### config.mk
export PLATFORM = asap7
export DESIGN_NAME = fetch_unit
export DESIGN_NICKNAME = d
export VERILOG_FILES = /design/src/rtl/fetch_unit.sv
export SDC_FILE = /design/constraint.sdc
export NUM_CORES = 1
export LEC_CHECK = 0
export ABC_AREA = 1
export BUFFER_PORTS_ARGS = -buffer_cell BUFx2_ASAP7_75t_R
export CAP_MARGIN = 20
export CORE_MARGIN = 1.2
export CORE_UTILIZATION = 45
export CORNER = BC
export DETAILED_ROUTE_END_ITERATION = 8
export PLACE_DENSITY = 0.83
export SYNTH_ARGS = -nofsm -noshare
export SYNTH_HDL_FRONTEND = slang
export SYNTH_SLANG_ARGS = --single-unit
### constraint.sdc
# times in ps, capacitances in fF
create_clock -name i_clk -period 190 [get_ports i_clk]
set_input_delay 0 -clock i_clk [delete_from_list [all_inputs] [get_ports i_clk]]
set_output_delay 0 -clock i_clk [all_outputs]
set_load 5 [all_outputs]
### src/rtl/fetch_unit.sv
// Instruction-fetch stage: holds the PC, fetches over a req/ack memory port and
// presents the held instruction plus PC/PC+4 to decode until it retires.
module fetch_unit #(
    parameter int unsigned         ADDR_W   = 32,
    parameter logic [ADDR_W-1:0]   RESET_PC = '0
) (
    input  logic              i_clk,
    input  logic              i_reset,
    output logic              o_imem_req,
    output logic [ADDR_W-1:0] o_imem_addr,
    input  logic              i_imem_ack,
    input  logic [31:0]       i_imem_rdata,
    output logic [31:0]       o_instruction,
    output logic [ADDR_W-1:0] o_pc,
    output logic [ADDR_W-1:0] o_pc_four,
    output logic              o_insn_valid,
    input  logic              i_insn_ready,
    input  logic              i_pc_sel,
    input  logic [ADDR_W-1:0] i_alu_data,
    input  logic              i_insn_vld,
    output logic              o_halt,
    output logic [31:0]       o_retire_cnt
);

    typedef enum logic [1:0] {
        S_REQ  = 2'd0,
        S_HOLD = 2'd1,
        S_HALT = 2'd2
    } state_t;

    state_t            state;
    logic [ADDR_W-1:0] pc;
    logic              rst_q;

    // rst_q keeps the request low for the cycle that follows a reset edge.
    always_ff @(posedge i_clk) begin
        rst_q <= i_reset;
        if (i_reset) begin
            state         <= S_REQ;
            pc            <= RESET_PC;
            o_instruction <= '0;
            o_retire_cnt  <= '0;
        end else begin
            case (state)
                S_REQ: begin
                    if (!rst_q && i_imem_ack) begin
                        o_instruction <= i_imem_rdata;
                        state         <= S_HOLD;
                    end
                end
                S_HOLD: begin
                    // An illegal instruction halts before any retire is considered.
                    if (!i_insn_vld) begin
                        state <= S_HALT;
                    end else if (i_insn_ready) begin
                        pc           <= i_pc_sel ? (i_alu_data & ~ADDR_W'(3))
                                                 : pc + ADDR_W'(4);
                        o_retire_cnt <= o_retire_cnt + 32'd1;
                        state        <= S_REQ;
                    end
                end
                S_HALT: begin
                    state <= S_HALT;
                end
                default: begin
                    state <= S_REQ;
                end
            endcase
        end
    end

    assign o_imem_req   = (state == S_REQ) && !rst_q;
    assign o_imem_addr  = pc;
    assign o_pc         = pc;
    assign o_pc_four    = pc + ADDR_W'(4);
    assign o_insn_valid = (state == S_HOLD);
    assign o_halt       = (state == S_HALT);

endmodule

# ---- Yosys cells after proc, flatten, opt, wreduce, memory -nomap -nowiden
# Index checks and enable logic that the tools add are counted.
dict set report word_totals {
  wordCells 23
  mem_bits_ro 0
  reg_bits 99
  mem_count 0
  out_inout_bits 163
  ramBits 0
  latchBits 0
  inputBits 70
}
dict set report classes {
  n_shift 0
  add_sub_neg 2
  magnitude_cmp 0
  n_div 0
  n_bitwise 0
  n_mul 0
  n_eq_ne 4
  muxes 5
  n_reduce_logical 7
}
# cell count
set ops {}
lappend ops {{32-bit by 1-bit adder with 32-bit output (second input constant)} 1}
lappend ops {{32-bit by 3-bit adder with 32-bit output (second input constant)} 1}
lappend ops {{32-bit 2-to-1 mux} 1}
lappend ops {{2-bit 2-to-1 mux} 3}
lappend ops {{2-bit one-hot mux with 3 select lines} 1}
lappend ops {{2-bit AND reduction} 2}
lappend ops {{3-bit inequality test (second input constant)} 1}
lappend ops {{3-bit AND reduction} 1}
lappend ops {{2-bit by 1-bit == test with 1-bit output (second input constant)} 1}
lappend ops {{2-bit == test (second input constant)} 1}
lappend ops {{1-bit logical AND} 2}
lappend ops {{2-bit logical NOT} 1}
lappend ops {{2-bit inequality test (second input constant)} 1}
lappend ops {{1-bit logical NOT} 1}

# ---- Longest topological paths before layout
# Gate-level depths: netlist of run 1.
dict set report depth {
  depth_word 4
  ltp_mapped 10
  ltp_nobuf 10
}

# ---- Worst setup path before layout of run 1
# OpenSTA, ideal clock, no wires.
dict set report synth_path {
  path_type {reg-to-reg}
  start {register pc[2] (netlist: o_imem_addr[2])}
  end {register pc[12] (netlist: o_imem_addr[12])}
  setup_time_ps 15.0
  path_buffers 0
  synth_period_minus_slack_ps 215.3
  setup_slack_ps -25.3
  t_required_ps 175.0
  arrival_ps 200.3
  stages_incl_launch_ff 8
  path_cell_list {DFFHQNx1 NOR2x2 NAND2x2 NOR2x2 NAND2x1 XOR2x2 AO21x1 AND2x2}
}
dict set report synth_via {
  elab_chain_len 2
}
# element line_no
set synth_lines {}
lappend synth_lines {{start: declaration} 32} ;# logic [ADDR_W-1:0] pc;
lappend synth_lines {{start signal: assignment} 56} ;# pc <= i_pc_sel ? (i_alu_data & ~ADDR_W'(3))
lappend synth_lines {{32-bit by 3-bit adder with 32-bit output} -}
lappend synth_lines {{net o_pc_four[12]} 15} ;# output logic [ADDR_W-1:0] o_pc_four,
lappend synth_lines {{32-bit 2-to-1 mux} 56}
# The timed path passes the listed nets, and every way through them passes these cells.
# A chain may end at the register's enable or synchronous reset.

# ---- Worst setup path in the final report of run 1
dict set report layout_path {
  start {register pc[15] (netlist: o_imem_addr[15])}
  end {output o_pc_four[20]}
}
dict set report layout_via {
  elab_chain_len 1
}
# element line_no
set layout_lines {}
lappend layout_lines {{32-bit by 3-bit adder with 32-bit output} 75} ;# assign o_pc_four = pc + ADDR_W'(4);
lappend layout_lines {{end: declaration} 15}
# No other way between the ends.

==> summary.md, run 1 <==
| Metric | Value |
|---|---|
| CP Max Fanout | 4 |
| Longest individual stage delay on the worst path | 49 ps |
| Routed WL | about 2.7 mm |
| Setup ws final | -39.7 ps |
| Crit path buffers/inverters | 2 |
| H-tree levels | 3 |
| Area delta synth->final | 45.2% |
| F_max | 4350 MHz |
| Final Max Slew Viols | 0 |
| #FFs+latches synth | 97 |
| Setup violators final | 35 |
| I/O Buffers | ~220 |
| DR vias/cell | between 6 and 7 |
| Final worst-path cycle share | 1.21 |
| Pin count of the biggest net entering global routing | 38 |
| Die W | roughly 17 µm |
| Remaining global-route overflow | 0 |
| Worst slack at placement | approximately 1.9 ps |
| I/O Pins | roughly 230 |
| RSZ-0062 raised after global routing | yes |
| TritonRoute pass-1 iters | 4 |
| Drt initial violations | 106 |
| Type of the worst setup path | reg -> out |
| Clk buf depth | 2 |
| CTS tree | built |
| FILL cells | about 1000 |
| Setup TNS | -804 ps |
| FF+latch area | between 20 and 30 µm² |
| Placed cell areas | approximately 120 µm² |
| Critical path's top delay family | simple AND/OR/NAND/NOR gates |
| Final period demand of the worst path | between 200 and 250 ps |
| Worst setup SP type | flop |
| Die ar. | 288 µm² |
| Row count | 53 |
| Worst skew pair latency | ~50 ps |
| Most numerous cell on the critical path | NOR2x1 |
| Mapped Avg Cell Area | 0.112 µm² |
| Post-DRT Antenna Nets | 0 |
| First-pass GRT wire length | 4.10 mm |
| Routed vias | 8893 |
| Violated checks | negative setup slack |
| Clk root buf | BUFx4 |
| Status | finished with violations |
| Synthesized cell area | around 96 µm² |
| TritonCTS Sinks | between 90 and 100 |
| Worst-path clk slew | between 20 and 25 ps |
| Post-synthesis cell type count | 29 |
| CP endpoint kind | primary output |
| GRT Total Usage | 0.110 |
| Worst hold path type | in -> reg |
| CP cell instances | NOR2x1 -> BUFx3 -> AND3x1 -> NAND2x2 -> NOR2x2 -> NOR2x1 -> OR2x2 -> BUFx6f |
| Ant. Diodes | 0 |
| Worst Tran Pin Value | between 100 and 150 ps |
| Design area | about 140 µm² |
| Register area share after synthesis | 0.296 |
| Cells after Synth | around 860 |
| Nets | between 1000 and 1500 |
| Cell area power density | ~13000 nW/µm² |
| Clock skew | around 4.7 ps |
| Global placement routability congestion | 0.548 |
| Proportion of layout cells with a drive suffix above 1 | 0.513 |
| Lkg Pwr | between 90 and 100 nW |
| Maxcap violations | 0 |
| Drt drc | 0 |
| Final Hold Viols | 0 |
| Routed WL per cell | around 1.9 µm |
| CORE AREA | slightly above 200 µm² |
| Final core utilization | 0.668 |
| WP data arrival | around 230 ps |
| Worst ir drop on vdd | 5.89 mV |
| Multi-input gate area | between 50 and 60 µm² |
| Num CTS Buffers | 9 |
| Die H | approximately 17 µm |
| Vias in the first global route | roughly 8600 |
| Yosys Warn Count | 1 |
| Initial Utilization | 0.460 |
| Worst hold margin | around 4.3 ps |
| Critical path data required time | 190 ps |
| Crit-path slowest cell | DFFHQNx1 |
| Slew HR | 0.640 |
| HPWL Detailed | around 1.8 mm |
[metrics by stage]
stage	total power [mW]	std cells
5_1_grt	1.84	1418
3_3_place_gp	1.14	1179
2_1_floorplan	1.06	862
3_5_place_dp	1.14	1179
4_1_cts	1.79	1400
6_report	1.80	1418
[layout make-up]
type,count,share of cell area
clock buffer,12,0.0146
clock inverter,3,0.00221
inverter,154,0.0495
multi-input combinational,533,0.403
sequential,97,0.204
tap,106,0.0223
tie,6,0.00189
timing repair buffer,507,0.302
[cells in the final DEF (no fill, tap or decap), drive strengths merged]
cell type	n
AOI21	53
OA21	16
TIELO	6
NAND3	14
OAI21	26
XOR2	17
BUF	519
NOR3	7
DFFHQN	97
INV	157
AO21	52
OR2	9
NOR2	110
AND2	29
AND4	5
AND3	27
OA211	33
OR4	1
NAND2	131
AOI211	3
[flip-flops by register name, summed over array words and instances (netlist names)]
register / cells
state: 2
o_instruction: 32
rst_q: 1
o_retire_cnt: 32
o_imem_addr: 30
[report_power, final]
group / internal, mW / total [mW] / switching (mW)
logic: 0.189 / 0.398 / 0.209
registers: 0.799 / 0.812 / 0.0134
clock network: 0.302 / 0.595 / 0.292
[kinds of logic after synthesis]
family,count (synthesis),share of synthesized area
buffers and inverters,226,0.130
AOI/OAI and AO/OA,183,0.207
other,1,0.000458
and+or+nand+nor,333,0.338
DFF,97,0.296
xor gates and xnor gates,17,0.0287
[path summary, 6_finish.rpt]
check                                       from           endpoint  slack (ps)  depth (start not counted)
worst max register to register   o_imem_addr[14]    o_imem_addr[20]         -10                         10
worst min-delay path            i_imem_rdata[16]  o_instruction[16]           4                          6
worst max-delay path             o_imem_addr[15]      o_pc_four[20]         -40                          8
worst min register to register  o_retire_cnt[30]   o_retire_cnt[30]          48                          2
[cell usage after synthesis]
master,number,share of area
INVx1,151,0.069
NAND2x1,121,0.11
NOR2x1,98,0.090
DFFHQNx1,97,0.30
BUFx2,59,0.045
AOI21x1,53,0.065
AO21x1,52,0.048
OA211x2,33,0.040
AND3x1,27,0.025
OAI21x1,26,0.032
AND2x2,24,0.022
OA21x2,16,0.017
XOR2x2,16,0.027
NAND3x1,14,0.023
NOR2x2,12,0.018
NAND2x2,10,0.015
BUFx3,8,0.0073
OR2x2,8,0.0073
NOR3x1,7,0.012
AND2x4,5,0.0076
AND4x1,5,0.0053
BUFx4f,4,0.0049
AOI211x1,3,0.0055
INVx2,3,0.0018
BUFx6f,1,0.0015
OR2x4,1,0.0012
OR4x1,1,0.0011
TIELOx1,1,0.00046
XOR2x1,1,0.0018
[worst register-to-register path: stages, from the launching register on]
cell and delay (ps):
DFFHQNx1 49, NOR2x1 16, BUFx3 16, AND3x1 23, NAND2x2 12, NOR2x2 15
AND2x4 17, BUFx3 12, BUFx3 12, OAI21x1 8, AOI21x1 12
[repair_timing]
action                     CTS  global route
cloned                       0             2
setup endpoints to repair   28            67
pin swaps                   48            33
hold endpoints to repair    67             0
gates resized for setup     91            30
setup buffers               41            21
hold buffers               165             0
[metal layers]
metal / vias up / routed length, µm / global-route usage
M1: 3519 / - / -
M2: 4660 / 878 / 0.213
M3: 571 / 1370 / 0.240
M4: 141 / 298 / 0.0400
M5: 2 / 137 / 0.0368
M6: 0 / 0 / 0
M7: - / 0 / 0
Power figures use the tool's default switching activity.
==> run 2: changes to the inputs <==
--- a/config.mk
+++ b/config.mk
@@ -12,7 +12,7 @@
 export CORE_UTILIZATION = 45
 export CORNER = BC
 export DETAILED_ROUTE_END_ITERATION = 8
-export PLACE_DENSITY = 0.83
+export PLACE_DENSITY = 0.75
 export SYNTH_ARGS = -nofsm -noshare
 export SYNTH_HDL_FRONTEND = slang
 export SYNTH_SLANG_ARGS = --single-unit
==> run 2 against run 1 <==
The run still ends with negative setup slack unresolved. Register-to-register slack better by 9 ps. Core utilization about the same. Non-clock buffer count down 7. Maximum frequency about the same. Critical path depth up 1. Worst setup slack worse by 0.19 ps. Via count down 3.1%.
==> summary.md, run 2 (synthesis results as in run 1) <==
| Metric | Value |
|---|---|
| WP data arrival | approximately 230 ps |
| Design area | roughly 140 µm² |
| HPWL Detailed | between 1.5 and 2 mm |
| Row count | 53 |
| CP Max Fanout | 3 |
| Most common cell after layout, fill and taps aside | BUFx2 |
| Cell area power density | ~13000 nW/µm² |
| Remaining global-route overflow | 0 |
| Final core utilization | 0.667 |
| Violated checks | negative setup slack |
| CORE AREA | about 210 µm² |
| Ant. Diodes | 0 |
| H-tree levels | 3 |
| Vias in the first global route | between 8000 and 9000 |
| Routed WL | between 2 and 3 mm |
| TritonCTS Sinks | just under 100 |
| Pin count of the biggest net entering global routing | 38 |
| Setup ws final | -39.9 ps |
| Critical path data required time | about 190 ps |
| Final Hold Viols | 0 |
| Setup violators final | 30 |
| Worst hold path type | in -> reg |
| Post-DRT Antenna Nets | 0 |
| Worst-path clk slew | 23 ps |
| I/O Buffers | between 200 and 250 |
| Area delta synth->final | 45.1% |
| Die ar. | 288 µm² |
| Final period demand of the worst path | 230 ps |
| Worst skew pair latency | roughly 52 ps |
| Worst ir drop on vdd | ~5.5 mV |
| Die H | roughly 17 µm |
| Nets | 1371 |
| CTS tree | built |
| Status | finished with violations |
| Clk root buf | BUFx4 |
| Type of the worst setup path | reg -> out |
| TritonRoute pass-1 iters | 4 |
| DR vias/cell | a little over 6 |
| Commonest non-fill, non-tap cells in the layout | BUFx2 (359), INVx1 (147), NAND2x1 (112) |
| Proportion of layout cells with a drive suffix above 1 | 0.509 |
| Slew HR | 0.648 |
| Initial Utilization | 0.460 |
| Worst Tran Pin Value | 113 ps |
| Routed vias | 8615 |
| CP endpoint kind | primary output |
| Worst setup SP type | flop |
| F_max | between 4000 and 5000 MHz |
| First-pass GRT wire length | around 4.0 mm |
| Final Max Slew Viols | 0 |
| Lkg Pwr | 96.8 nW |
| Clock skew | between 5 and 6 ps |
| Clk buf depth | 2 |
| R2r setup slk | -1 ps |
| Total chip power | 1.85 mW |
| Final worst-path cycle share | 1.21 |
| I/O Pins | 233 |
| RSZ-0062 raised after global routing | yes |
| Num CTS Buffers | 9 |
| Global placement routability congestion | 0.557 |
| Drt drc | 0 |
| Maxcap violations | 0 |
| FILL cells | 968 |
| Placed cell areas | between 100 and 150 µm² |
| Drt initial violations | 105 |
| Die W | 17.0 µm |
| Routed WL per cell | 1.82 µm |
| GRT Total Usage | 0.107 |
==> run 2: cell types whose count changed in the layout (fill, tap and decap cells not counted), sizes merged <==
cell     change
BUF          -6
CKINVDC      +2
INV          -2
==> run 2: final cells by class <==
type / instances / area [µm²] / share of cell area
Tie cell: 6 / 0.262 / 0.00189
Multi-Input combinational cell: 533 / 56.1 / 0.404
Sequential cell: 97 / 28.3 / 0.204
Timing Repair Buffer: 500 / 41.1 / 0.296
Clock inverter: 3 / 0.758 / 0.00546
Inverter: 154 / 6.87 / 0.0495
Clock buffer: 13 / 2.26 / 0.0163
Tap cell: 106 / 3.09 / 0.0223
==> run 2: worst paths after layout <==
kind | startpoint | end | cells past startpoint
max | o_imem_addr[15] | o_pc_four[26] | 9
min reg2reg | o_retire_cnt[30] | o_retire_cnt[30] | 2
max reg2reg | o_imem_addr[2] | o_imem_addr[18] | 8
min | i_alu_data[27] | o_imem_addr[27] | 6
==> run 2: power by group <==
group	switching [mW]	leakage, nW	internal (mW)
Clock	0.308	2.34	0.340
Sequential	0.0134	16.1	0.799
Combinational	0.206	78.4	0.189
==> run 2: worst max-delay path, stage by stage (launching register included) <==
cell,delay (ps)
DFFHQNx1,51
NOR2x1,19
NAND2x1,17
NOR2x1,14
NAND2x2,14
INVx2,9
NAND2x1,10
NOR2x1,11
OR2x2,19
BUFx6f,14
==> run 2: through the flow <==
step,setup TNS [ps],setup WS [ps],hold WS [ps],std cells
after CTS,-713,-39.6,1.12,1398
after floorplan,-105,-12.3,-9.20,862
after global routing,-1010,-48.7,0.172,1412
after detailed placement,0,2.11,17.7,1178
after global placement,0,4.12,17.4,1178
final,-735,-39.9,0.344,1412
==> run 2: timing repair <==
item,4_1_cts,5_1_grt
endpoints found under the hold margin,74,0
endpoints found under the setup margin,26,63
pin swaps,45,33
hold buffers,164,0
setup buffers,40,16
resized for setup,91,26
==> run 2: per-layer routing <==
metal | global-route usage | share of wire | vias up | wire length, µm
M5 | 0.0309 | 0.045 | 0 | 116
M4 | 0.0426 | 0.12 | 120 | 320
M1 | - | - | 3508 | -
M6 | 0 | 0 | 0 | 0
M3 | 0.226 | 0.49 | 545 | 1260
M7 | 0 | 0 | - | 0
M2 | 0.220 | 0.34 | 4442 | 876
==> run 3: changes to the inputs <==
==> constraint.sdc (replaced) <==
# times in ps, capacitances in fF
create_clock -name i_clk -period 245 [get_ports i_clk]
set_input_delay 0 -clock i_clk [delete_from_list [all_inputs] [get_ports i_clk]]
set_output_delay 0 -clock i_clk [all_outputs]
set_load 5 [all_outputs]
==> run 3 against run 2 <==
The run now ends clean. Via count down 3.9%. Wire length down 6.7%. Register-to-register slack better by 14 ps. Global-route usage down 0.76 points. Worst hold slack better by 2.4 ps. First-iteration DRC count down 1.9%. Cell count down 4.0%. Highest routed layer unchanged.
==> summary.md, run 3 (synthesis results as in run 1) <==
| Metric | Value |
|---|---|
| Status | finished clean |
| F_max | 4170 MHz |
| WL M4 | roughly 290 µm |
| Top sig layer | M5 |
| DR vias/cell | between 6 and 7 |
| Drt drc | 0 |
| FF+latch area | between 20 and 30 µm² |
| TritonRoute pass-1 iters | 4 |
| Row count | between 50 and 60 |
| TritonCTS Sinks | 97 |
| Worst Tran Pin Value | 97.9 ps |
| CP Max Fanout | 6 |
| Slew HR | 0.694 |
| Most numerous cell on the critical path | NAND2x1 |
| Routed WL | 2.40 mm |
| Routed vias | 8280 |
| Lkg Pwr | just over 80 nW |
| Final period demand of the worst path | 240 ps |
| Worst ir drop on vdd | 3.77 mV |
| Worst hold path type | in -> reg |
| CORE AREA | between 200 and 250 µm² |
| Final Max Slew Viols | 0 |
| Final worst-path cycle share | 0.979 |
| Final Hold Viols | 0 |
| Area delta synth->final | 35.8% |
| H-tree levels | 3 |
| CP endpoint kind | primary output |
| Critical path's top delay family | simple AND/OR/NAND/NOR gates |
| GRT Total Usage | 0.0996 |
| Critical path data required time | between 200 and 250 ps |
| Vias in the first global route | ~7900 |
| Worst-path clk slew | ~25 ps |
| Remaining global-route overflow | 0 |
| Dpl cells | roughly 1100 |
| Ant. Diodes | 0 |
| Proportion of layout cells with a drive suffix above 1 | 0.490 |
| Cell Count, Final, Fillers Out | 1355 |
| Worst skew pair latency | a little over 50 ps |
| Pin count of the biggest net entering global routing | 47 |
| Global placement routability congestion | roughly 0.55 |
| Drt initial violations | 103 |
| Crit path buffers/inverters | 1 |
| Clk root buf | BUFx4 |
| R2r setup slk | roughly 12 ps |
| Clk buf depth | 2 |
| Most common cell after layout, fill and taps aside | BUFx2 |
| Die W | between 15 and 20 µm |
| Commonest non-fill, non-tap cells in the layout | BUFx2 (407), INVx1 (151), NAND2x1 (120) |
| First-pass GRT wire length | about 3.7 mm |
| M3 routed WL | about 1.1 mm |
| WP data arrival | about 240 ps |
| I/O Buffers | around 220 |
| Die ar. | 288 µm² |
| Total chip power | approximately 1.3 mW |
| Cell area power density | 10200 nW/µm² |
| Routed WL per cell | 1.77 µm |
| Initial Utilization | 0.460 |
| Nets | 1314 |
| Setup violators final | 0 |
| HPWL Detailed | roughly 1.7 mm |
| Num CTS Buffers | 9 |
| Die H | 17.0 µm |
| CP cell instances | NOR2x1 -> NAND2x1 -> NOR3x1 -> NAND2x1 -> OR2x4 -> AND2x2 -> BUFx2 |
| Maxcap violations | 0 |
| Design area | approximately 130 µm² |
| Post-DRT Antenna Nets | 0 |
| Multi-input gate area | between 50 and 60 µm² |
| Type of the worst setup path | reg -> out |
| CTS tree | built |
| Crit-path slowest cell | DFFHQNx2 |
| M2 WL | around 840 µm |
| Placed cell areas | 111 µm² |
| I/O Pins | roughly 230 |
| Longest individual stage delay on the worst path | roughly 57 ps |
| Worst setup SP type | flop |
| FILL cells | between 1000 and 1500 |
| Final core utilization | 0.624 |
| Clock skew | 4.45 ps |
==> run 3: cell types whose count changed in the layout (fill, tap and decap cells not counted), sizes merged <==
| cell | previous run | this run |
|---|---|---|
| BUF | 513 | 453 |
| CKINVDC | 2 | 4 |
| INV | 155 | 156 |
==> run 3: per-layer routing <==
metal / up-vias / track usage
M7: - / 0
M6: 0 / 0
M5: 0 / 0.0368
M4: 125 / 0.0330
M3: 507 / 0.204
M2: 4256 / 0.210
M1: 3392 / -
==> run 3: worst paths after layout <==
| path | cells past startpoint | from | end |
|---|---|---|---|
| hold reg to reg | 2 | o_retire_cnt[30] | o_retire_cnt[30] |
| hold / removal | 6 | i_imem_rdata[23] | o_instruction[23] |
| setup reg to reg | 9 | state[1] | o_imem_addr[25] |
| setup / recovery | 7 | o_imem_addr[18] | o_pc_four[27] |
==> run 3: worst reg2reg max path, delay by kind of cell, from the launching register on <==
family,cells,stage delay (ps)
buf+inv,5,111
simple gates,2,44
flops,1,49
compound gates,2,22
==> run 3: metrics by stage <==
| stage | setup TNS, ps | hold WS, ps | setup slack, ps |
|---|---|---|---|
| CTS | 0 | 0.210 | 1.47 |
| finish | 0 | 2.78 | 5.03 |
| detailed placement | 0 | 18.1 | 35.0 |
| global route | -0.652 | 0.971 | -0.498 |
| floorplan | 0 | -9.20 | 29.7 |
| global placement | 0 | 17.8 | 36.6 |
==> run 3: cell type report <==
cell class / instances / area share
Multi-Input combinational cell: 533 / 0.425
Timing Repair Buffer: 443 / 0.254
Sequential cell: 97 / 0.220
Inverter: 154 / 0.0522
Tap cell: 106 / 0.0238
Clock inverter: 6 / 0.0115
Clock buffer: 10 / 0.0104
Tie cell: 6 / 0.00202
==> run 3: timing repair <==
item | CTS | global route
setup buffers | 13 | 11
setup endpoints to repair | 12 | 7
pin swaps | 5 | 7
hold buffers | 183 | 0
gates resized for setup | 15 | 11
endpoints found under the hold margin | 74 | 0
==> run 3: report_power, final <==
group	switching [mW]	internal, mW
clock	0.247	0.166
combinational	0.153	0.132
sequential	0.0123	0.620
total	0.412	0.918
